$ cat config.mk
export PLATFORM = ihp-sg13g2
export DESIGN_NAME = multicycle_sequencer
export DESIGN_NICKNAME = d
export VERILOG_FILES = /design/src/rtl/multicycle_sequencer_pkg.sv /design/src/rtl/mem_wait_timer.sv /design/src/rtl/multicycle_sequencer.sv
export SDC_FILE = /design/constraint.sdc
export NUM_CORES = 1
export LEC_CHECK = 0
export BUFFER_PORTS_ARGS = -buffer_cell sg13g2_buf_4
export CAP_MARGIN = 20
export CORE_MARGIN = 17
export CORE_UTILIZATION = 35
export CTS_CLUSTER_DIAMETER = 60
export DETAILED_ROUTE_END_ITERATION = 7
export SLEW_MARGIN = 10
export SYNTH_ARGS = -nofsm -noshare
export SYNTH_HDL_FRONTEND = slang
export SYNTH_SLANG_ARGS = --single-unit
$ cat constraint.sdc
create_clock -name clk -period 3.8 [get_ports clk]
set_clock_uncertainty 0.1 [all_clocks]
set_input_delay 0.38 -clock clk [delete_from_list [all_inputs] [get_ports clk]]
set_output_delay 0.38 -clock clk [all_outputs]
set_load 0.1 [all_outputs]
$ cat src/rtl/multicycle_sequencer_pkg.sv
// Shared types and constants for the multi-cycle control sequencer.
// Opcode/funct values match those used by the combinational decode controller.
package multicycle_sequencer_pkg;

  localparam int unsigned SeqStateWidth  = 3;
  localparam int unsigned DefaultTimeout = 255;

  typedef enum logic [SeqStateWidth-1:0] {
    StIf   = 3'd0,
    StId   = 3'd1,
    StEx   = 3'd2,
    StMem  = 3'd3,
    StWb   = 3'd4,
    StHalt = 3'd5
  } seq_state_e;

  typedef enum logic [2:0] {
    ClsAlu,
    ClsLw,
    ClsSw,
    ClsBranch,
    ClsJr,
    ClsJ,
    ClsJal,
    ClsIllegal
  } instr_class_e;

  localparam logic [5:0] OpRtype = 6'b000000;
  localparam logic [5:0] OpJ     = 6'b000010;
  localparam logic [5:0] OpJal   = 6'b000011;
  localparam logic [5:0] OpBeq   = 6'b000100;
  localparam logic [5:0] OpBne   = 6'b000101;
  localparam logic [5:0] OpLw    = 6'b100011;
  localparam logic [5:0] OpSw    = 6'b101011;
  localparam logic [5:0] FnJr    = 6'b001000;

  function automatic instr_class_e decode_class(input logic [5:0] opcode,
                                                input logic [5:0] func);
    instr_class_e cls;
    cls = ClsIllegal;
    casez (opcode)
      OpRtype:      cls = (func == FnJr) ? ClsJr : ClsAlu;
      // addi, addiu, slti, sltiu, andi, ori, xori, lui
      6'b001???:    cls = ClsAlu;
      OpLw:         cls = ClsLw;
      OpSw:         cls = ClsSw;
      OpBeq, OpBne: cls = ClsBranch;
      OpJ:          cls = ClsJ;
      OpJal:        cls = ClsJal;
      default:      cls = ClsIllegal;
    endcase
    return cls;
  endfunction

endpackage

$ cat src/rtl/mem_wait_timer.sv
// Counts memory wait cycles; expired flags that the count has reached TIMEOUT.
module mem_wait_timer
  import multicycle_sequencer_pkg::*;
#(
  parameter int unsigned TIMEOUT = DefaultTimeout
) (
  input  logic clk,
  input  logic rst_n,
  input  logic clear,
  input  logic count,
  output logic expired
);

  localparam logic [7:0] Limit = 8'(TIMEOUT);

  logic [7:0] count_q, count_d;

  assign expired = (count_q == Limit);

  always_comb begin
    count_d = count_q;
    if (clear) begin
      count_d = 8'd0;
    end else if (count && !expired) begin
      count_d = count_q + 8'd1;
    end
  end

  always_ff @(posedge clk or negedge rst_n) begin
    if (!rst_n) begin
      count_q <= 8'd0;
    end else begin
      count_q <= count_d;
    end
  end

endmodule

$ cat src/rtl/multicycle_sequencer.sv
// Multi-cycle CPU control sequencer: steps IF/ID/EX/MEM/WB, stalls on memory,
// and parks in HALT on request or on a bus timeout.
module multicycle_sequencer
  import multicycle_sequencer_pkg::*;
#(
  parameter int unsigned TIMEOUT = DefaultTimeout
) (
  input  logic        clk,
  input  logic        rst_n,
  input  logic [5:0]  opcode,
  input  logic [5:0]  func,
  input  logic        mem_ready,
  input  logic        halt_req,
  output logic        imem_req,
  output logic        ir_load,
  output logic        alu_en,
  output logic        dmem_rd_req,
  output logic        dmem_wr_req,
  output logic        reg_wr_en,
  output logic        pc_en,
  output logic [SeqStateWidth-1:0] state,
  output logic        halted,
  output logic        bus_err,
  output logic        illegal,
  output logic [31:0] retired
);

  seq_state_e   state_q, state_d;
  instr_class_e class_q, id_class, cur_class;
  logic         bus_err_q, bus_err_d;
  logic [31:0]  retired_q;

  logic in_wait, wait_expired, timeout, retire;
  logic imem_c, ir_load_c, alu_c, rd_c, wr_c, reg_wr_c, illegal_c;

  assign id_class  = decode_class(opcode, func);
  // The IR holds the instruction, but the class is latched in ID so later states
  // do not depend on the IR staying stable.
  assign cur_class = (state_q == StId) ? id_class : class_q;

  assign in_wait = (state_q == StIf) || (state_q == StMem);
  assign timeout = in_wait && wait_expired && !mem_ready;

  mem_wait_timer #(
    .TIMEOUT (TIMEOUT)
  ) u_mem_wait_timer (
    .clk     (clk),
    .rst_n   (rst_n),
    .clear   (!in_wait || mem_ready),
    .count   (in_wait && !mem_ready),
    .expired (wait_expired)
  );

  always_comb begin
    state_d   = state_q;
    retire    = 1'b0;
    imem_c    = 1'b0;
    ir_load_c = 1'b0;
    alu_c     = 1'b0;
    rd_c      = 1'b0;
    wr_c      = 1'b0;
    reg_wr_c  = 1'b0;
    illegal_c = 1'b0;

    unique case (state_q)
      StIf: begin
        imem_c = !timeout;
        if (mem_ready) begin
          ir_load_c = 1'b1;
          state_d   = StId;
        end else if (timeout) begin
          state_d = StHalt;
        end
      end
      StId: begin
        case (cur_class)
          ClsJ:       retire = 1'b1;
          ClsIllegal: begin
            illegal_c = 1'b1;
            retire    = 1'b1;
          end
          ClsJal:     state_d = StWb;
          default:    state_d = StEx;
        endcase
      end
      StEx: begin
        alu_c = 1'b1;
        case (cur_class)
          ClsBranch, ClsJr: retire  = 1'b1;
          ClsLw, ClsSw:     state_d = StMem;
          default:          state_d = StWb;
        endcase
      end
      StMem: begin
        rd_c = (cur_class == ClsLw) && !timeout;
        wr_c = (cur_class == ClsSw) && !timeout;
        if (mem_ready) begin
          if (cur_class == ClsLw) begin
            state_d = StWb;
          end else begin
            retire = 1'b1;
          end
        end else if (timeout) begin
          state_d = StHalt;
        end
      end
      StWb: begin
        reg_wr_c = 1'b1;
        retire   = 1'b1;
      end
      StHalt: begin
        if (!halt_req && !bus_err_q) begin
          state_d = StIf;
        end
      end
      default: state_d = StIf;
    endcase

    // halt_req only matters at an instruction boundary
    if (retire) begin
      state_d = halt_req ? StHalt : StIf;
    end
  end

  assign bus_err_d = bus_err_q | timeout;

  always_ff @(posedge clk or negedge rst_n) begin
    if (!rst_n) begin
      state_q   <= StIf;
      class_q   <= ClsAlu;
      bus_err_q <= 1'b0;
      retired_q <= 32'd0;
    end else begin
      state_q   <= state_d;
      bus_err_q <= bus_err_d;
      if (state_q == StId) begin
        class_q <= id_class;
      end
      if (retire) begin
        retired_q <= retired_q + 32'd1;
      end
    end
  end

  // Strobes are gated by rst_n so nothing fires while reset is held.
  assign imem_req    = rst_n & imem_c;
  assign ir_load     = rst_n & ir_load_c;
  assign alu_en      = rst_n & alu_c;
  assign dmem_rd_req = rst_n & rd_c;
  assign dmem_wr_req = rst_n & wr_c;
  assign reg_wr_en   = rst_n & reg_wr_c;
  assign pc_en       = rst_n & retire;
  assign illegal     = rst_n & illegal_c;

  assign state   = state_q;
  assign halted  = (state_q == StHalt);
  assign bus_err = bus_err_q;
  assign retired = retired_q;

endmodule

$ cat ihp-sg13g2_excerpts/config.mk
# From ihp-sg13g2/config.mk (excerpt)
# The design's config.mk overrides what is set with ?=.
export DONT_USE_CELLS += \
sg13g2_lgcp_1 \
sg13g2_sighold \
sg13g2_slgcp_1 \
sg13g2_dfrbp_2
export IO_PLACER_V ?= Metal2
export IO_PLACER_H ?= Metal3
export MIN_ROUTING_LAYER    ?= Metal2
export MAX_ROUTING_LAYER    ?= Metal5
$ cat ihp-sg13g2_excerpts/tech.lef
# From ihp-sg13g2/lef/sg13g2_tech.lef (excerpt)
LAYER Metal1
  TYPE ROUTING ;
  DIRECTION HORIZONTAL ;
  PITCH 0.42 ;
  WIDTH 0.16 ;
END Metal1
LAYER Metal2
  TYPE ROUTING ;
  DIRECTION VERTICAL ;
  PITCH 0.48 ;
  WIDTH 0.20 ;
END Metal2
LAYER Metal3
  TYPE ROUTING ;
  DIRECTION HORIZONTAL ;
  PITCH 0.42 ;
  WIDTH 0.20 ;
END Metal3
LAYER Metal4
  TYPE ROUTING ;
  DIRECTION VERTICAL ;
  PITCH 0.48 ;
  WIDTH 0.20 ;
END Metal4
LAYER Metal5
  TYPE ROUTING ;
  DIRECTION HORIZONTAL ;
  PITCH 0.42 ;
  WIDTH 0.20 ;
END Metal5
# From ihp-sg13g2/lef/sg13g2_stdcell.lef (excerpt)
SITE CoreSite
  CLASS CORE ;
  SIZE 0.48 BY 3.78 ;
END CoreSite
$ cat ihp-sg13g2_excerpts/setRC.tcl
# From ihp-sg13g2/setRC.tcl (excerpt)
# Resistance in kohm and capacitance in pF, per um of wire. Final timing uses extracted values instead.
set_layer_rc -layer Metal2 -resistance 2.53519E-03 -capacitance 1.69121E-04
set_layer_rc -layer Metal3 -resistance 1.54329E-03 -capacitance 1.82832E-04
set_layer_rc -layer Metal4 -resistance 6.31424E-04 -capacitance 1.66454E-04
set_layer_rc -layer Metal5 -resistance 6.84051E-04 -capacitance 8.57431E-05
set_wire_rc -signal -resistance 2.07259E-03 -capacitance 1.73072E-04
set_wire_rc -clock -resistance 2.48603E-03 -capacitance 1.44812E-04
$ cat ihp-sg13g2_excerpts/cells.lib
/* An excerpt, not the whole library; the values are those that the flow read. It holds, for a
   selection of cell families, the type with the most total area after synthesis of run 1. It also
   covers part of the worst setup path after layout of run 1. Some of that path's arcs have their
   delay table, with only the index points near the path's slews and loads. Of an arc's conditions,
   only those that set its delay on the path are kept. The other tables are samples, cut to their
   first index points. Everything else is left out. */
/* ihp-sg13g2/lib/sg13g2_stdcell_typ_1p20V_25C.lib */
library (sg13g2_stdcell_typ_1p20V_25C) {
  delay_model : table_lookup;
  capacitive_load_unit (1,pf);
  leakage_power_unit : "1pW";
  time_unit : "1ns";
  voltage_unit : "1V";
  nom_temperature : 25;
  nom_voltage : 1.2;
  operating_conditions (sg13g2_stdcell_typ_1p20V_25C) {
    process : 1;
    temperature : 25;
    voltage : 1.2;
  }
  lu_table_template (TIMING_DELAY_7x7ds1) {
    variable_1 : input_net_transition;
    variable_2 : total_output_net_capacitance;
  }
  power_lut_template (passive_POWER_7x1ds1) {
    variable_1 : input_transition_time;
  }
  cell (sg13g2_a221oi_1) {
    area : 14.5152;
    pin (Y) {
      direction : "output";
      function : "!((A1*A2)+(B1*B2)+C1)";
      max_capacitance : 0.3;
      timing () {
        related_pin : "A1";
        timing_sense : negative_unate;
        timing_type : combinational;
        when : "(A2 * !B1 * !B2 * !C1)";
        cell_fall (TIMING_DELAY_7x7ds1) {
          index_1 ("0.0186, 0.0966");
          index_2 ("0.001, 0.0234");
          values ( \
            "0.0513112, 0.151401", \
            "0.0874307, 0.193523" \
          );
        }
      }
    }
    pin (A1) {
      direction : "input";
      capacitance : 0.00296655;
    }
    pin (A2) {
      direction : "input";
      capacitance : 0.00300247;
    }
    pin (B1) {
      direction : "input";
      capacitance : 0.00292453;
    }
    pin (B2) {
      direction : "input";
      capacitance : 0.00302059;
    }
    pin (C1) {
      direction : "input";
      capacitance : 0.0028559;
    }
  }
  cell (sg13g2_and2_1) {
    area : 9.072;
    cell_leakage_power : 137.61;
    pin (X) {
      direction : "output";
      function : "(A*B)";
      max_capacitance : 0.3;
    }
    pin (A) {
      direction : "input";
      capacitance : 0.00254256;
    }
    pin (B) {
      direction : "input";
      capacitance : 0.00253612;
    }
  }
  cell (sg13g2_and3_1) {
    area : 12.7008;
    pin (X) {
      direction : "output";
      function : "(A*B*C)";
      max_capacitance : 0.3;
      timing () {
        related_pin : "C";
        timing_sense : positive_unate;
        timing_type : combinational;
        cell_rise (TIMING_DELAY_7x7ds1) {
          index_1 ("0.0966, 0.174");
          index_2 ("0.001, 0.0234");
          values ( \
            "0.132, 0.208011", \
            "0.152779, 0.230248" \
          );
        }
      }
    }
    pin (A) {
      direction : "input";
      capacitance : 0.00253572;
    }
    pin (B) {
      direction : "input";
      capacitance : 0.00251441;
    }
    pin (C) {
      direction : "input";
      capacitance : 0.00252248;
    }
  }
  cell (sg13g2_buf_4) {
    area : 14.5152;
    pin (X) {
      direction : "output";
      function : "A";
      max_capacitance : 1.2;
      timing () {
        related_pin : "A";
        timing_sense : positive_unate;
        timing_type : combinational;
        cell_rise (TIMING_DELAY_7x7ds1) {
          index_1 ("0.0186, 0.0966, 0.174");
          index_2 ("0.001, 0.0936, 0.156");
          values ( \
            "0.0708627, 0.146472, 0.190494", \
            "0.112562, 0.189354, 0.233147", \
            "0.142069, 0.221334, 0.264958" \
          );
        }
      }
    }
    pin (A) {
      direction : "input";
      capacitance : 0.00370215;
    }
  }
  cell (sg13g2_dfrbpq_1) {
    area : 48.9888;
    cell_leakage_power : 510.516;
    pin (Q) {
      direction : "output";
      function : "IQ";
      max_capacitance : 0.3;
    }
    pin (CLK) {
      direction : "input";
      capacitance : 0.00276968;
      internal_power () {
        rise_power (passive_POWER_7x1ds1) {
          index_1 ("0.0186, 0.0966");
          values ( \
            "0.0110468, 0.0106605" \
          );
        }
      }
    }
    pin (D) {
      direction : "input";
      capacitance : 0.00141962;
    }
    pin (RESET_B) {
      direction : "input";
      capacitance : 0.00508666;
    }
    ff (IQ,IQN) {
      clear : "RESET_B'";
      clocked_on : "CLK";
      next_state : "D";
    }
  }
  cell (sg13g2_mux2_1) {
    area : 18.144;
    pin (X) {
      direction : "output";
      function : "(!S*A0)+(S*A1)";
      max_capacitance : 0.3;
      timing () {
        related_pin : "A1";
        timing_sense : positive_unate;
        timing_type : combinational;
        cell_fall (TIMING_DELAY_7x7ds1) {
          index_1 ("0.0966, 0.174");
          index_2 ("0.001, 0.0234, 0.039");
          values ( \
            "0.128675, 0.204437, 0.242149", \
            "0.152699, 0.230586, 0.268573" \
          );
        }
      }
    }
    pin (A0) {
      direction : "input";
      capacitance : 0.00278055;
    }
    pin (A1) {
      direction : "input";
      capacitance : 0.00288461;
    }
    pin (S) {
      direction : "input";
      capacitance : 0.00505031;
    }
  }
  cell (sg13g2_nand4_1) {
    area : 10.8864;
    cell_leakage_power : 91.5718;
    pin (Y) {
      direction : "output";
      function : "!(A*B*C*D)";
      max_capacitance : 0.3;
      timing () {
        related_pin : "C";
        timing_sense : negative_unate;
        timing_type : combinational;
        cell_fall (TIMING_DELAY_7x7ds1) {
          index_1 ("0.174, 0.3294");
          index_2 ("0.001, 0.0234, 0.039");
          values ( \
            "0.122763, 0.31317, 0.436788", \
            "0.149237, 0.359991, 0.487556" \
          );
        }
      }
    }
    pin (A) {
      direction : "input";
      capacitance : 0.00287103;
    }
    pin (B) {
      direction : "input";
      capacitance : 0.00301034;
    }
    pin (C) {
      direction : "input";
      capacitance : 0.00302907;
    }
    pin (D) {
      direction : "input";
      capacitance : 0.00299934;
    }
  }
  cell (sg13g2_o21ai_1) {
    area : 9.072;
    pin (Y) {
      direction : "output";
      function : "!((A1+A2)*B1)";
      max_capacitance : 0.3;
      timing () {
        related_pin : "A1";
        timing_sense : negative_unate;
        timing_type : combinational;
        cell_rise (TIMING_DELAY_7x7ds1) {
          index_1 ("0.0186, 0.0966");
          index_2 ("0.001, 0.0234, 0.039");
          values ( \
            "0.0668415, 0.223627, 0.330984", \
            "0.0953483, 0.256032, 0.363672" \
          );
        }
      }
    }
    pin (A1) {
      direction : "input";
      capacitance : 0.00337155;
    }
    pin (A2) {
      direction : "input";
      capacitance : 0.0033406;
    }
    pin (B1) {
      direction : "input";
      capacitance : 0.00320963;
    }
  }
  cell (sg13g2_xnor2_1) {
    area : 14.5152;
    cell_leakage_power : 194.767;
    pin (Y) {
      direction : "output";
      function : "!(A^B)";
      max_capacitance : 0.3;
      timing () {
        related_pin : "B";
        timing_sense : positive_unate;
        timing_type : combinational;
        when : "A";
        cell_fall (TIMING_DELAY_7x7ds1) {
          index_1 ("0.0966, 0.174");
          index_2 ("0.001, 0.0234");
          values ( \
            "0.103958, 0.197621", \
            "0.124748, 0.219568" \
          );
        }
      }
    }
    pin (A) {
      direction : "input";
      capacitance : 0.00562179;
    }
    pin (B) {
      direction : "input";
      capacitance : 0.00508831;
    }
  }
}
## After elaboration in Yosys (flattened, before gate mapping)

Index checks and enable logic that the tools add are counted.

| word-level totals | value |
|---|---|
| bits of input ports | 16 |
| output and inout port bits | 45 |
| logic and storage cells | 94 |
| register bits after elaboration | 47 |

| cells by class | value |
|---|---|
| $add $sub $neg | 2 |
| eq/ne operators | 26 |
| bitwise gates (word level) | 9 |
| reductions and logical operators | 23 |
| mux-type cells | 29 |

Operators with widths:

| operator | count |
|---|---|
| adder 32 x 1 -> 32 bit (second input constant) | 1 |
| two-way mux 3 bit | 9 |
| case mux 3 bit (7 select lines) | 1 |
| equality test 3 bit (second input constant) | 6 |
| case mux 3 bit (6 select lines) | 1 |
| two-way mux 8 bit | 2 |
| two-way mux 1 bit | 13 |
| equality test 3 x 2 -> 1 bit (second input constant) | 4 |
| equality test 6 x 2 -> 1 bit (second input constant) | 2 |
| equality test 6 x 3 -> 1 bit (second input constant) | 2 |
| equality test 6 bit (second input constant) | 2 |
| case mux 3 bit (2 select lines) | 2 |
| equality test 3 x 1 -> 1 bit (second input constant) | 3 |
| adder 8 x 1 -> 8 bit (second input constant) | 1 |
| AND 1 bit | 8 |
| equality test 8 bit (second input constant) | 1 |
| OR reduction 2 bit | 4 |
| logical AND 1 bit | 7 |
| equality test 6 x 4 -> 1 bit (second input constant) | 1 |
| logical NOT 1 bit | 6 |
| logical NOT 6 bit | 1 |
| inequality test 3 bit (second input constant) | 2 |
| AND reduction 5 bit | 1 |
| inequality test 4 x 3 -> 1 bit (second input constant) | 1 |
| 7 further kinds | 8 |

## Logic depth before layout (Yosys ltp)

Gate-level depths: netlist of run 1.

| depth | value |
|---|---|
| word-level depth | 10 |
| depth in mapped cells | 10 |
| mapped depth without buffers | 8 |

## Cells and area by module

A second synthesis of run 1 with hierarchy kept.

| unflattened totals | value |
|---|---|
| cells, all modules | 306 |
| area total of the unflattened synthesis | 4,929.7 µm² |

By module, submodules not included:

| module | sequential area each (µm²) | times used | cells each | area each (µm²) |
|---|---|---|---|---|
| multicycle_sequencer | 1,910.6 | 1 | 260 | 4,167.6 |
| mem_wait_timer | 391.9 | 1 | 46 | 762.0 |

## Least setup slack after synthesis of run 1

OpenSTA, ideal clock, no wires.

| path | value |
|---|---|
| path kind | flip-flop to output port |
| from | register state_q[1] (netlist: state[1]) |
| to | output imem_req |
| path slack | 1.224 ns |
| cell stages (with the launch flop) | 7 |
| required time | 3.320 ns |
| path buffers | 2 |
| data arrival time | 2.096 ns |
| path through | dfrbpq_1 -> buf_4 -> nor2b_1 -> or4_1 -> buf_1 -> nor2_1 -> nor3_1 |

| between the ends | value |
|---|---|
| word-level cells in the longest chain between the ends | 7 |
| elaborated cells between the ends (all ways) | 8 |
| those cells by class | 1 x eq/ne; 1 x mux; 1 x bitwise; 5 x reduce/logical |

Ends and longest elaborated chain:

| item | line | source |
|---|---|---|
| start: declaration | multicycle_sequencer.sv:28 | `seq_state_e state_q, state_d;` |
| start signal: assignment | multicycle_sequencer.sv:129 | `state_q <= StIf;` |
| start signal: assignment | multicycle_sequencer.sv:134 | `state_q <= state_d;` |
| equality test 3 x 2 -> 1 bit / logical NOT 3 bit (equally long branches) | multicycle_sequencer.sv:41, multicycle_sequencer.sv:65 |  |
| logical OR 1 bit | multicycle_sequencer.sv:41 | `assign in_wait = (state_q == StIf) \|\| (state_q == StMem);` |
| logical AND 1 bit (2 in a row) | multicycle_sequencer.sv:42 | `assign timeout = in_wait && wait_expired && !mem_ready;` |
| logical NOT 1 bit | multicycle_sequencer.sv:67 | `imem_c = !timeout;` |
| two-way mux 1 bit (*) | multicycle_sequencer.sv:65 | `unique case (state_q)` |
| AND 1 bit (*) | multicycle_sequencer.sv:146 | `assign imem_req = rst_n & imem_c;` |
| end: declaration | multicycle_sequencer.sv:14 | `output logic imem_req,` |

Every way passes the cells marked *; elsewhere a longest branch is shown, timed or not.

## Worst setup path after layout of run 1

| path | value |
|---|---|
| from | input opcode[5] |
| to | register retired_q[5] (netlist: retired[5]) |

| between the ends | value |
|---|---|
| word-level cells in the longest chain between the ends | 8 |
| elaborated cells between the ends (all ways) | 23 |
| those cells by class | 12 x eq/ne; 7 x mux; 4 x reduce/logical |

Ends and longest elaborated chain:

| item | line | source |
|---|---|---|
| start: declaration | multicycle_sequencer.sv:10 | `input logic [5:0] opcode,` |
| equality test 6 x 3 -> 1 bit | multicycle_sequencer_pkg.sv:41 | `casez (opcode)` |
| OR reduction 2 bit | multicycle_sequencer_pkg.sv:41 |  |
| case mux 3 bit (7 select lines) (*) | multicycle_sequencer_pkg.sv:41 |  |
| two-way mux 3 bit (*) | -- |  |
| equality test 3 x 1 -> 1 bit, or another cell as far along | multicycle_sequencer.sv:98 | `if (cur_class == ClsLw) begin` |
| two-way mux 1 bit, or another cell as far along | multicycle_sequencer.sv:98 |  |
| two-way mux 1 bit (on tied branches) | multicycle_sequencer.sv:97, multicycle_sequencer.sv:76, multicycle_sequencer.sv:88 |  |
| case mux 1 bit (4 select lines) (*) | multicycle_sequencer.sv:65 |  |
| end signal: assignment | multicycle_sequencer.sv:140 | `retired_q <= retired_q + 32'd1;` |
| end: declaration | multicycle_sequencer.sv:31 | `logic [31:0] retired_q;` |

Marks and branches as above.
A chain may end at the register's enable or synchronous reset.

## The excerpt's cells in the synthesized netlist of run 1

Cells by type:

| library cell | count | area (µm²) |
|---|---|---|
| dfrbpq_1 | 47 | 2,302.5 |
| xnor2_1 | 30 | 435.5 |
| and2_1 | 21 | 190.5 |
| nand4_1 | 16 | 174.2 |
| a221oi_1 | 5 | 72.6 |
| o21ai_1 | 8 | 72.6 |
| and3_1 | 5 | 63.5 |
| mux2_1 | 2 | 36.3 |
| buf_4 | 1 | 14.5 |
| other types (25) | 129 | 1,282.7 |
| total | 264 | 4,644.8 |

## Worst setup path after layout of run 1, arc by arc

With extracted wires. A load is pins plus wire; the timer also models wire resistance, so a delay can differ from the table's value at that load.

| launch | value |
|---|---|
| path kind | input port to flip-flop |
| arrival at the input port | 0.3800 ns |

Arc by arc:

| library cell | timing arc | edge in and out | wire delay to the input (ns) | input transition (ns) | load capacitance (pF) | cell delay (ns) | output arrival (ns) |
|---|---|---|---|---|---|---|---|
| buf_4 | A -> X | rise -> rise | 0.0000 | 0.0001 | 0.0119 | 0.0698 | 0.4498 |
| buf_1 | A -> X | rise -> rise | 0.0002 | 0.0282 | 0.0299 | 0.1376 | 0.5875 |
| and3_1 | C -> X | rise -> rise | 0.0003 | 0.1277 | 0.0056 | 0.1559 | 0.7438 |
| a221oi_1 | A1 -> Y | rise -> fall | 0.0000 | 0.0416 | 0.0087 | 0.0969 | 0.8407 |
| o21ai_1 | A1 -> Y | fall -> rise | 0.0001 | 0.0962 | 0.0171 | 0.2107 | 1.0515 |
| nand4_1 | C -> Y | rise -> fall | 0.0001 | 0.1990 | 0.0052 | 0.1636 | 1.2153 |
| mux2_1 | A1 -> X | fall -> fall | 0.0000 | 0.1119 | 0.0124 | 0.1723 | 1.3876 |
| nand2_2 | A -> Y | fall -> rise | 0.0000 | 0.0628 | 0.0070 | 0.0413 | 1.4290 |
| buf_1 | A -> X | rise -> rise | 0.0000 | 0.0499 | 0.0323 | 0.1535 | 1.5825 |
| buf_1 | A -> X | rise -> rise | 0.0006 | 0.1373 | 0.0254 | 0.1660 | 1.7491 |
| buf_1 | A -> X | rise -> rise | 0.0002 | 0.1102 | 0.0372 | 0.1913 | 1.9406 |
| nand4_1 | B -> Y | rise -> fall | 0.0007 | 0.1572 | 0.0063 | 0.1570 | 2.0982 |
| xnor2_1 | B -> Y | fall -> fall | 0.0000 | 0.1158 | 0.0025 | 0.1152 | 2.2135 |

| end of the path | value |
|---|---|
| data arrival time | 2.2135 ns |
| required time | 3.8081 ns |
| path slack | 1.5945 ns |

==> results of run 1 <==
## sequential cells by signal (all words and copies together), names as in the netlist
name	cells
retired	32
state	3
u_mem_wait_timer.count_q	8
class_q	3
bus_err	1
## path summary, 6_finish.rpt
check / start / endpoint / slack, ps
min: retired[31] / retired[31] / 180
max in group asynchronous: rst_n / retired[13] / 2650
max: opcode[5] / retired[5] / 1590
min reg2reg: retired[31] / retired[31] / 180
max reg2reg: state[1] / retired[5] / 1770
min in group asynchronous: rst_n / retired[30] / 450
## power groups by stage
stage	clock [mW]	sequential, mW	combinational (mW)
final	0.189	0.797	0.592
after global routing	0.216	0.805	0.642
after CTS	0.198	0.797	0.596
after detailed placement	0	0.806	0.595
after global placement	0	0.805	0.590
after floorplan	0	0.947	0.321
## area by class of cell
type | instances | area share
clock inverters | 1 | 0.000963
multi-input cells | 198 | 0.376
repair buffers | 84 | 0.185
clock buffers | 9 | 0.0231
flip-flops and latches | 47 | 0.407
inverters | 8 | 0.00770
## layer usage
metal | share of wire | up-vias | routed length (um) | GRT usage
Metal1 | - | 1124 | - | -
Metal2 | 0.58 | 905 | 5000 | 0.151
Metal3 | 0.42 | 17 | 3600 | 0.0838
Metal4 | 0.0045 | 0 | 39 | 0
Metal5 | 0 | - | 0 | 0
## layout by cell type (no fill, tap or decap), types with 2 or more instances in the layout
| cell type | count |
|---|---|
| nand2_1 | 12 |
| nand4_1 | 16 |
| nand2_2 | 2 |
| dfrbpq_1 | 47 |
| buf_4 | 69 |
| a21oi_2 | 2 |
| and4_1 | 4 |
| buf_1 | 24 |
| a22oi_1 | 3 |
| a221oi_1 | 5 |
| a21o_1 | 3 |
| nand2b_1 | 6 |
| xor2_1 | 4 |
| a21oi_1 | 10 |
| nor4_1 | 3 |
| o21ai_1 | 8 |
| inv_1 | 9 |
| nor2b_1 | 9 |
| xnor2_1 | 30 |
| nor2_1 | 16 |
| nand3b_1 | 3 |
| and2_1 | 21 |
| nor3_1 | 7 |
| or2_1 | 5 |
| nand3_1 | 16 |
| or4_1 | 2 |
| mux2_1 | 2 |
| and3_1 | 5 |
## logic make-up after synthesis
kind of cell              count (synthesis)
and+or+nand+nor                         131
DFF                                      47
AOI/OAI and AO/OA                        31
xor gates and xnor gates                 34
buffers and inverters                    19
muxes                                     2
==> flow_metrics.tcl, run 1 <==
set metrics [dict create \
    fanout_violations 0 \
    ys_seq_elements 47 \
    netSwitchingFraction 0.353 \
    hold_buffers 0 \
    synth-simple-area-share 0.271 \
    hold_depth 1 \
    wl_per_cell_um 24.9 \
    n_antenna_cell 0 \
    synth_nets 280 \
    internal-power_mw 1.02 \
    slew_headroom 0.892 \
    crit_arrival_ps 2210 \
    die_x_um 149 \
    insertion_delay_ps 230 \
    track_usage 0.0568 \
    min_period_ps 2210 \
    yosysMostFrequentCell "dfrbpq_1" \
    rsz0062_at_grt "false" \
    reg2regPathDepth 11 \
    cts_sinks 47 \
    drive_gt1_frac 0.219 \
    fillers 765 \
    initial_utilization 0.369 \
    synth_cell_types 34 \
    synthTopCellsByArea "dfrbpq_1 50%, xnor2_1 9.4%, and2_1 4.1%" \
    maxSlewViolCount 0 \
    switchingPower_mw 0.558 \
    p_leak_nw 464 \
    start_kind "input pin" \
    power.density_mw_per_mm2 279 \
    final.setup.tns_ps 0 \
    synth_warnings 1 \
    crit_chain "buf_4 > buf_1 > and3_1 > a221oi_1 > o21ai_1 > nand4_1 > mux2_1 > nand2_2 > buf_1 > buf_1 > buf_1 > nand4_1 > xnor2_1" \
    drv_cap 0 \
    setup_viol_count_final 0 \
    die_h_um 149 \
    synthCells 264 \
    synth_comb_area_leader "simple AND/OR/NAND/NOR gates" \
    fin_crit_sh 0.580 \
    dp.cells 337 \
    synth_mux_area_frac 0.00781 \
    taps 0 \
    drt_wl_total_mm 8.64 \
    finalPower_mw 1.58 \
    place_ws_ps 1370 \
    drt_iter0_markers 107 \
    hold_slack_ps 185 \
    max_freq_mhz 453 \
    path_buf_inv 5 \
    antenna_found_initial 0 \
    power_frac_clock 0.120 \
    endpoint_kind "flip-flop" \
    max_slew.worst_pin.slew_ps 270 \
    synth_xor_area_frac 0.106 \
    fin_ws_ps 1590 \
    core_area_mm2 0.0126 \
    grt_max_degree 9 \
    slowest_stage "o21ai_1" \
    grt_pass1_vias 2222 \
    hold_path_class "reg2reg" \
    multi_input_area_mm2 0.00212 \
    p_seq_frac 0.505 \
    routed-via-count 2046 \
    outcome "finished clean" \
    seq_area_frac_synth 0.496 \
    cp_top_family "buffers and inverters" \
    clk_pin_slew_ps 40 \
    synth_compound_area_frac 0.0722 \
    crit_fanout 8 \
    postCtsSetupRepairBufs 0 \
    ys_top_cells_by_count "47 x dfrbpq_1, 30 x xnor2_1, 21 x and2_1" \
    clockRootBuffer "buf_4" \
    cp.depth 13 \
    critPathRequiredTime_ps 3810 \
    h-tree-depth 3 \
    combPwrFrac 0.375 \
    ir_drop_v 0.00215 \
    dpl_cell_area_mm2 0.00552 \
    vias_per_cell 5.90 \
    synthesis.area_per_instance_um2 17.6 \
    design_area_mm2 0.00565 \
    final_hold_viol_count 0 \
    dr.pass1.iters 4 \
    grt_first_pass_wirelength_mm 14.5 \
    area_growth_pct 21.7 \
    cts_buffers 9 \
    die-area_mm2 0.0223 \
    dpl.hpwl_mm 7.01 \
    nets 364 \
    syn-cell-area_mm2 0.00464 \
    cts_resized 0 \
    seq_area_mm2 0.00230 \
    cts.path.max_buffers 2 \
    final_util 0.449 \
    port_buffers 60 \
    yosysTopAreaCell "dfrbpq_1" \
    grt.overflow.total 0 \
    rows 29 \
    critPathMostFrequentCell "buf_1" \
    critical_path_class "in2reg" \
    cts_tree "done" \
    ys.flop_type "dfrbpq_1" \
    slowest_delay_ps 210 \
    drc 0 \
    synth_top_area_frac 0.496 \
    final_antenna_net_count 0 \
    fin_cells 347 \
    gp_congestion 0.473 \
    ios 61 \
]
Power figures use the tool's default switching activity.
==> inputs of run 2 (changes only) <==
==> constraint.sdc (replaced) <==
create_clock -name clk -period 1.8 [get_ports clk]
set_clock_uncertainty 0.1 [all_clocks]
set_input_delay 0.18 -clock clk [delete_from_list [all_inputs] [get_ports clk]]
set_output_delay 0.18 -clock clk [all_outputs]
set_load 0.1 [all_outputs]
==> run 2 against run 1 <==
Compared with the run above:
- combinational power is 140% higher
- sequential power increased by 110%
- via count increased by 7.9%
- sequential cell count unchanged
- sequential share of layout area down 1.6 points
- global-route usage shrank 0.11 points
- power rose by 130%
- register-to-register slack got worse by 1700 ps
- hold slack worse by 140 ps
- die area unchanged
- first-iteration DRC count is 45% higher
- wire length is 3.3% higher
==> flow_metrics.tcl, run 2 (same netlist as run 1, synthesis figures left out) <==
set metrics [dict create \
    drv_cap 0 \
    largest_register_ffs 32 \
    fanout_violations 0 \
    drive_gt1_frac 0.301 \
    start_kind "flip-flop" \
    design_area_mm2 0.00593 \
    final_antenna_net_count 0 \
    n_antenna_cell 0 \
    routed-via-count 2207 \
    hold_buffers 0 \
    track_usage 0.0557 \
    fin_ws_ps 92.4 \
    die-area_mm2 0.0223 \
    ios 61 \
    max_slew.worst_pin.slew_ps 273 \
    finalPower_mw 3.56 \
    grt.overflow.total 0 \
    endpoint_kind "flip-flop" \
    final_util 0.472 \
    place_ws_ps 9.07 \
    crit_chain "and3_2 > and4_1 > and4_1 > and2_1 > nand4_1 > a21oi_2 > buf_2 > nand3_1 > xnor2_1" \
    wl_metal4_um 248 \
    drc 0 \
    dr_wl_metal3_mm 3.61 \
    cp_top_family "simple AND/OR/NAND/NOR gates" \
    final_common_cell "buf_4" \
    gp_congestion 0.477 \
    setup_viol_count_final 0 \
    rsz0062_at_grt "true" \
    outcome "finished clean" \
    critPathMostFrequentCell "and4_1" \
    slowest_stage "dfrbpq_2" \
    drt_wl_total_mm 8.93 \
    ir_drop_v 0.00609 \
    final.setup.tns_ps 0 \
    fin_cells 365 \
    cts_buffers 9 \
    slowest_delay_ps 210 \
    grt_first_pass_wirelength_mm 14.1 \
    grt_max_degree 9 \
    min_period_ps 1710 \
    fin_crit_sh 0.949 \
    rows 29 \
    p_leak_nw 450 \
    core_area_mm2 0.0126 \
    path_buf_inv 1 \
    maxSlewViolCount 0 \
    insertion_delay_ps 220 \
    clockRootBuffer "buf_4" \
    die_x_um 149 \
    nets 376 \
    die_h_um 149 \
    cts_tree "done" \
    critical_path_class "reg2reg" \
    power.density_mw_per_mm2 600 \
    drt_iter0_markers 155 \
    crit_fanout 5 \
    wl_per_cell_um 24.5 \
    area_growth_pct 27.7 \
    final_hold_viol_count 0 \
    cts.path.max_buffers 2 \
    antenna_found_initial 0 \
    dr.pass1.iters 4 \
    port_buffers 60 \
    h-tree-depth 3 \
    taps 0 \
    dpl.hpwl_mm 7.16 \
    max_freq_mhz 586 \
    slew_headroom 0.891 \
    vias_per_cell 6.05 \
    hold_slack_ps 41.5 \
    critPathRequiredTime_ps 1810 \
    crit_arrival_ps 1710 \
    dpl_cell_area_mm2 0.00565 \
    hold_path_class "in2reg" \
    initial_utilization 0.369 \
    cts_sinks 47 \
    layout_common_cells "68 x buf_4, 35 x dfrbpq_1, 35 x buf_1" \
    grt_pass1_vias 2189 \
    dp.cells 342 \
    clk_pin_slew_ps 40 \
    wl_metal2_mm 5.07 \
]
run 2: changes by cell type in the layout (fill, tap and decap cells not counted), sizes merged:
cell / delta
buf: +18
run 2: area by class of cell:
class / instances / area [um2]
Multi-Input combinational cell: 198 / 2190
Timing Repair Buffer: 96 / 1200
Clock buffer: 15 / 174
Sequential cell: 47 / 2320
Inverter: 8 / 45.4
Clock inverter: 1 / 5.44
Fill cell: 755 / 6640
run 2: path summary, 6_finish.rpt:
path / from / endpoint / slack, ps / cells after the start
min in group asynchronous: rst_n / retired[9] / 80 / 1
max in group asynchronous: rst_n / retired[10] / 1000 / 3
min reg2reg: retired[31] / retired[31] / 190 / 1
max: retired[4] / retired[30] / 90 / 9
min: halt_req / state[2] / 40 / 3
max reg2reg: retired[4] / retired[30] / 90 / 9
run 2: worst min-delay path, cell delays in order:
cell	delay (ps)
buf_4	70
inv_1	30
a22oi_1	50
run 2: metal layers:
layer,up-vias,track usage,share of wire
Metal3,49,0.0796,0.40
Metal1,1157,-,-
Metal2,1001,0.151,0.57
Metal4,0,0,0.028
Metal5,-,0,0
run 2: repair_timing:
item | CTS | global route
hold endpoints to repair | 0 | 0
pin swaps | 0 | 7
resized for setup | 5 | 7
setup buffers | 0 | 8
endpoints found under the setup margin | 3 | 4
run 2: where the power goes:
part	switching [mW]	internal [mW]
sequential	0.0923	1.61
combinational	0.914	0.500
clock	0.225	0.223
total	1.23	2.33
==> inputs of run 3 (changes only) <==
--- a/config.mk
+++ b/config.mk
@@ -7,11 +7,15 @@
 export LEC_CHECK = 0
 export BUFFER_PORTS_ARGS = -buffer_cell sg13g2_buf_4
 export CAP_MARGIN = 20
+export CELL_PAD_IN_SITES_DETAIL_PLACEMENT = 2
+export CELL_PAD_IN_SITES_GLOBAL_PLACEMENT = 2
 export CORE_MARGIN = 17
-export CORE_UTILIZATION = 35
+export CORE_UTILIZATION = 33
 export CTS_CLUSTER_DIAMETER = 60
 export DETAILED_ROUTE_END_ITERATION = 7
+export PLACE_DENSITY_LB_ADDON = 0.1
 export SLEW_MARGIN = 10
 export SYNTH_ARGS = -nofsm -noshare
 export SYNTH_HDL_FRONTEND = slang
 export SYNTH_SLANG_ARGS = --single-unit
+export TNS_END_PERCENT = 100
==> run 3 against run 2 <==
Compared with the run above:
- combinational power grew 5%
- die area grew 4.7%
- sequential cell count is the same
- count of clock-buffer cells in the layout is the same
- power grew 2.4%
- cell area grew 2.1%
- non-clock buffer count grew 13
- via count shrank 1.1%
- hold slack gained 16 ps
- first-iteration DRC count shrank 8.4%
- core utilization shrank 1.9 points
- sequential share of layout area shrank 0.80 points
- largest cell class unchanged
==> flow_metrics.tcl, run 3 (same netlist as run 1, synthesis figures left out) <==
set metrics [dict create \
    outcome "finished clean" \
    dr.pass1.iters 4 \
    insertion_delay_ps 220 \
    critPathMostFrequentCell "a221oi_1" \
    initial_utilization 0.347 \
    cts_tree "done" \
    max_slew.worst_pin.slew_ps 267 \
    area_growth_pct 30.4 \
    r2r-start "retired[5]" \
    taps 0 \
    maxSlewViolCount 0 \
    final_hold_viol_count 0 \
    setup_viol_count_final 0 \
    slowest_delay_ps 240 \
    dpl.hpwl_mm 8.05 \
    die_h_um 153 \
    reg2regPathDepth 9 \
    hold_end "state[2]" \
    critPathRequiredTime_ps 1520 \
    path_buf_inv 5 \
    hold_path_class "in2reg" \
    n_antenna_cell 0 \
    cts_buffers 9 \
    cts.path.max_buffers 2 \
    slew_headroom 0.894 \
    rows 30 \
    layout_common_cells "66 x buf_4, 48 x buf_1, 35 x dfrbpq_1" \
    slowest_stage "a221oi_1" \
    hold_depth 3 \
    port_buffers 60 \
    antenna_found_initial 0 \
    final.setup.tns_ps 0 \
    power.density_mw_per_mm2 602 \
    die_x_um 153 \
    grt.overflow.total 0 \
    drive_gt1_frac 0.294 \
    min_period_ps 1740 \
    grt_pass1_vias 2481 \
    clockRootBuffer "buf_4" \
    reg2reg_to "retired[27]" \
    final_antenna_net_count 0 \
    gp_congestion 0.482 \
    core_area_mm2 0.0134 \
    drt_iter0_markers 142 \
    hold_path.startpoint "halt_req" \
    p_leak_nw 488 \
    start_kind "input pin" \
    max_freq_mhz 573 \
    largest_register_ffs 32 \
    cp_top_family "buffers and inverters" \
    critical_path_class "in2out" \
    grt_max_degree 9 \
    drt_wl_total_mm 10.3 \
    drc 0 \
    crit_fanout 6 \
    ff2ff_setup_slack_ps 100 \
    crit_arrival_ps 1460 \
    worstSetupStartpoint "opcode[5]" \
    h-tree-depth 3 \
    endpoint_kind "output port" \
    cts_sinks 47 \
    hold_buffers 0 \
    clk_pin_slew_ps 40 \
    crit_chain "buf_4 > buf_1 > nand2b_1 > a221oi_1 > buf_2 > nor2_1 > a221oi_1 > nand2_2 > buf_8 > and2_2 > buf_16" \
    wl_per_cell_um 27.4 \
    drv_cap 0 \
    grt_first_pass_wirelength_mm 16.7 \
    final_util 0.452 \
    track_usage 0.0613 \
    ios 61 \
    fin_crit_sh 0.969 \
    die-area_mm2 0.0233 \
    fanout_violations 0 \
    nets 389 \
    vias_per_cell 5.78 \
    ir_drop_v 0.00941 \
    final_common_cell "buf_4" \
    routed-via-count 2183 \
]
==> run 3: tightest hold or removal path, cell delays in order <==
cell	delay, ps
buf_4	70
inv_1	30
a22oi_1	60
==> run 3: layout make-up <==
cell class	count	area [um2]
sequential	47	2320
inverter	8	43.5
multi-input combinational	198	2190
fill	877	7330
clock buffer	15	174
clock inverter	1	5.44
timing repair buffer	109	1320
==> run 3: power by group <==
part           internal [mW]  switching, mW
registers               1.61         0.0940
logic                  0.526          0.955
clock network          0.223          0.242
==> run 3: worst max-delay path by stage <==
| stage | end | slack, ps | cells past startpoint |
|---|---|---|---|
| after floorplan | retired[31] | -30 | 9 |
| after global placement | retired[31] | 40 | 8 |
| after detailed placement | retired[12] | 20 | 11 |
| after CTS | dmem_rd_req | 2 | 8 |
| after global routing | pc_en | -70 | 11 |
| final | pc_en | 60 | 11 |
==> run 3: metal layers <==
| layer | track usage | wire, um |
|---|---|---|
| Metal5 | 0 | 0 |
| Metal4 | 0 | 47 |
| Metal3 | 0.0947 | 4420 |
| Metal2 | 0.158 | 5880 |
==> run 3: what timing repair did <==
item,4_1_cts,5_1_grt
setup buffers,0,18
resized for setup,5,13
pin swaps,1,11
endpoints found under the setup margin,4,10
==> run 3: per-stage QoR <==
stage | cells | setup slack [ps] | hold slack [ps] | power [mW] | instance area (um2)
finish | 378 | 55.7 | 57.7 | 3.65 | 6060
CTS | 360 | 2.27 | 47.5 | 3.58 | 5840
floorplan | 264 | -30.3 | 168 | 2.71 | 4700
global placement | 344 | 40.2 | 174 | 3.09 | 5640
detailed placement | 344 | 15.8 | 179 | 3.11 | 5640
global route | 378 | -68.2 | 36.1 | 3.83 | 6060
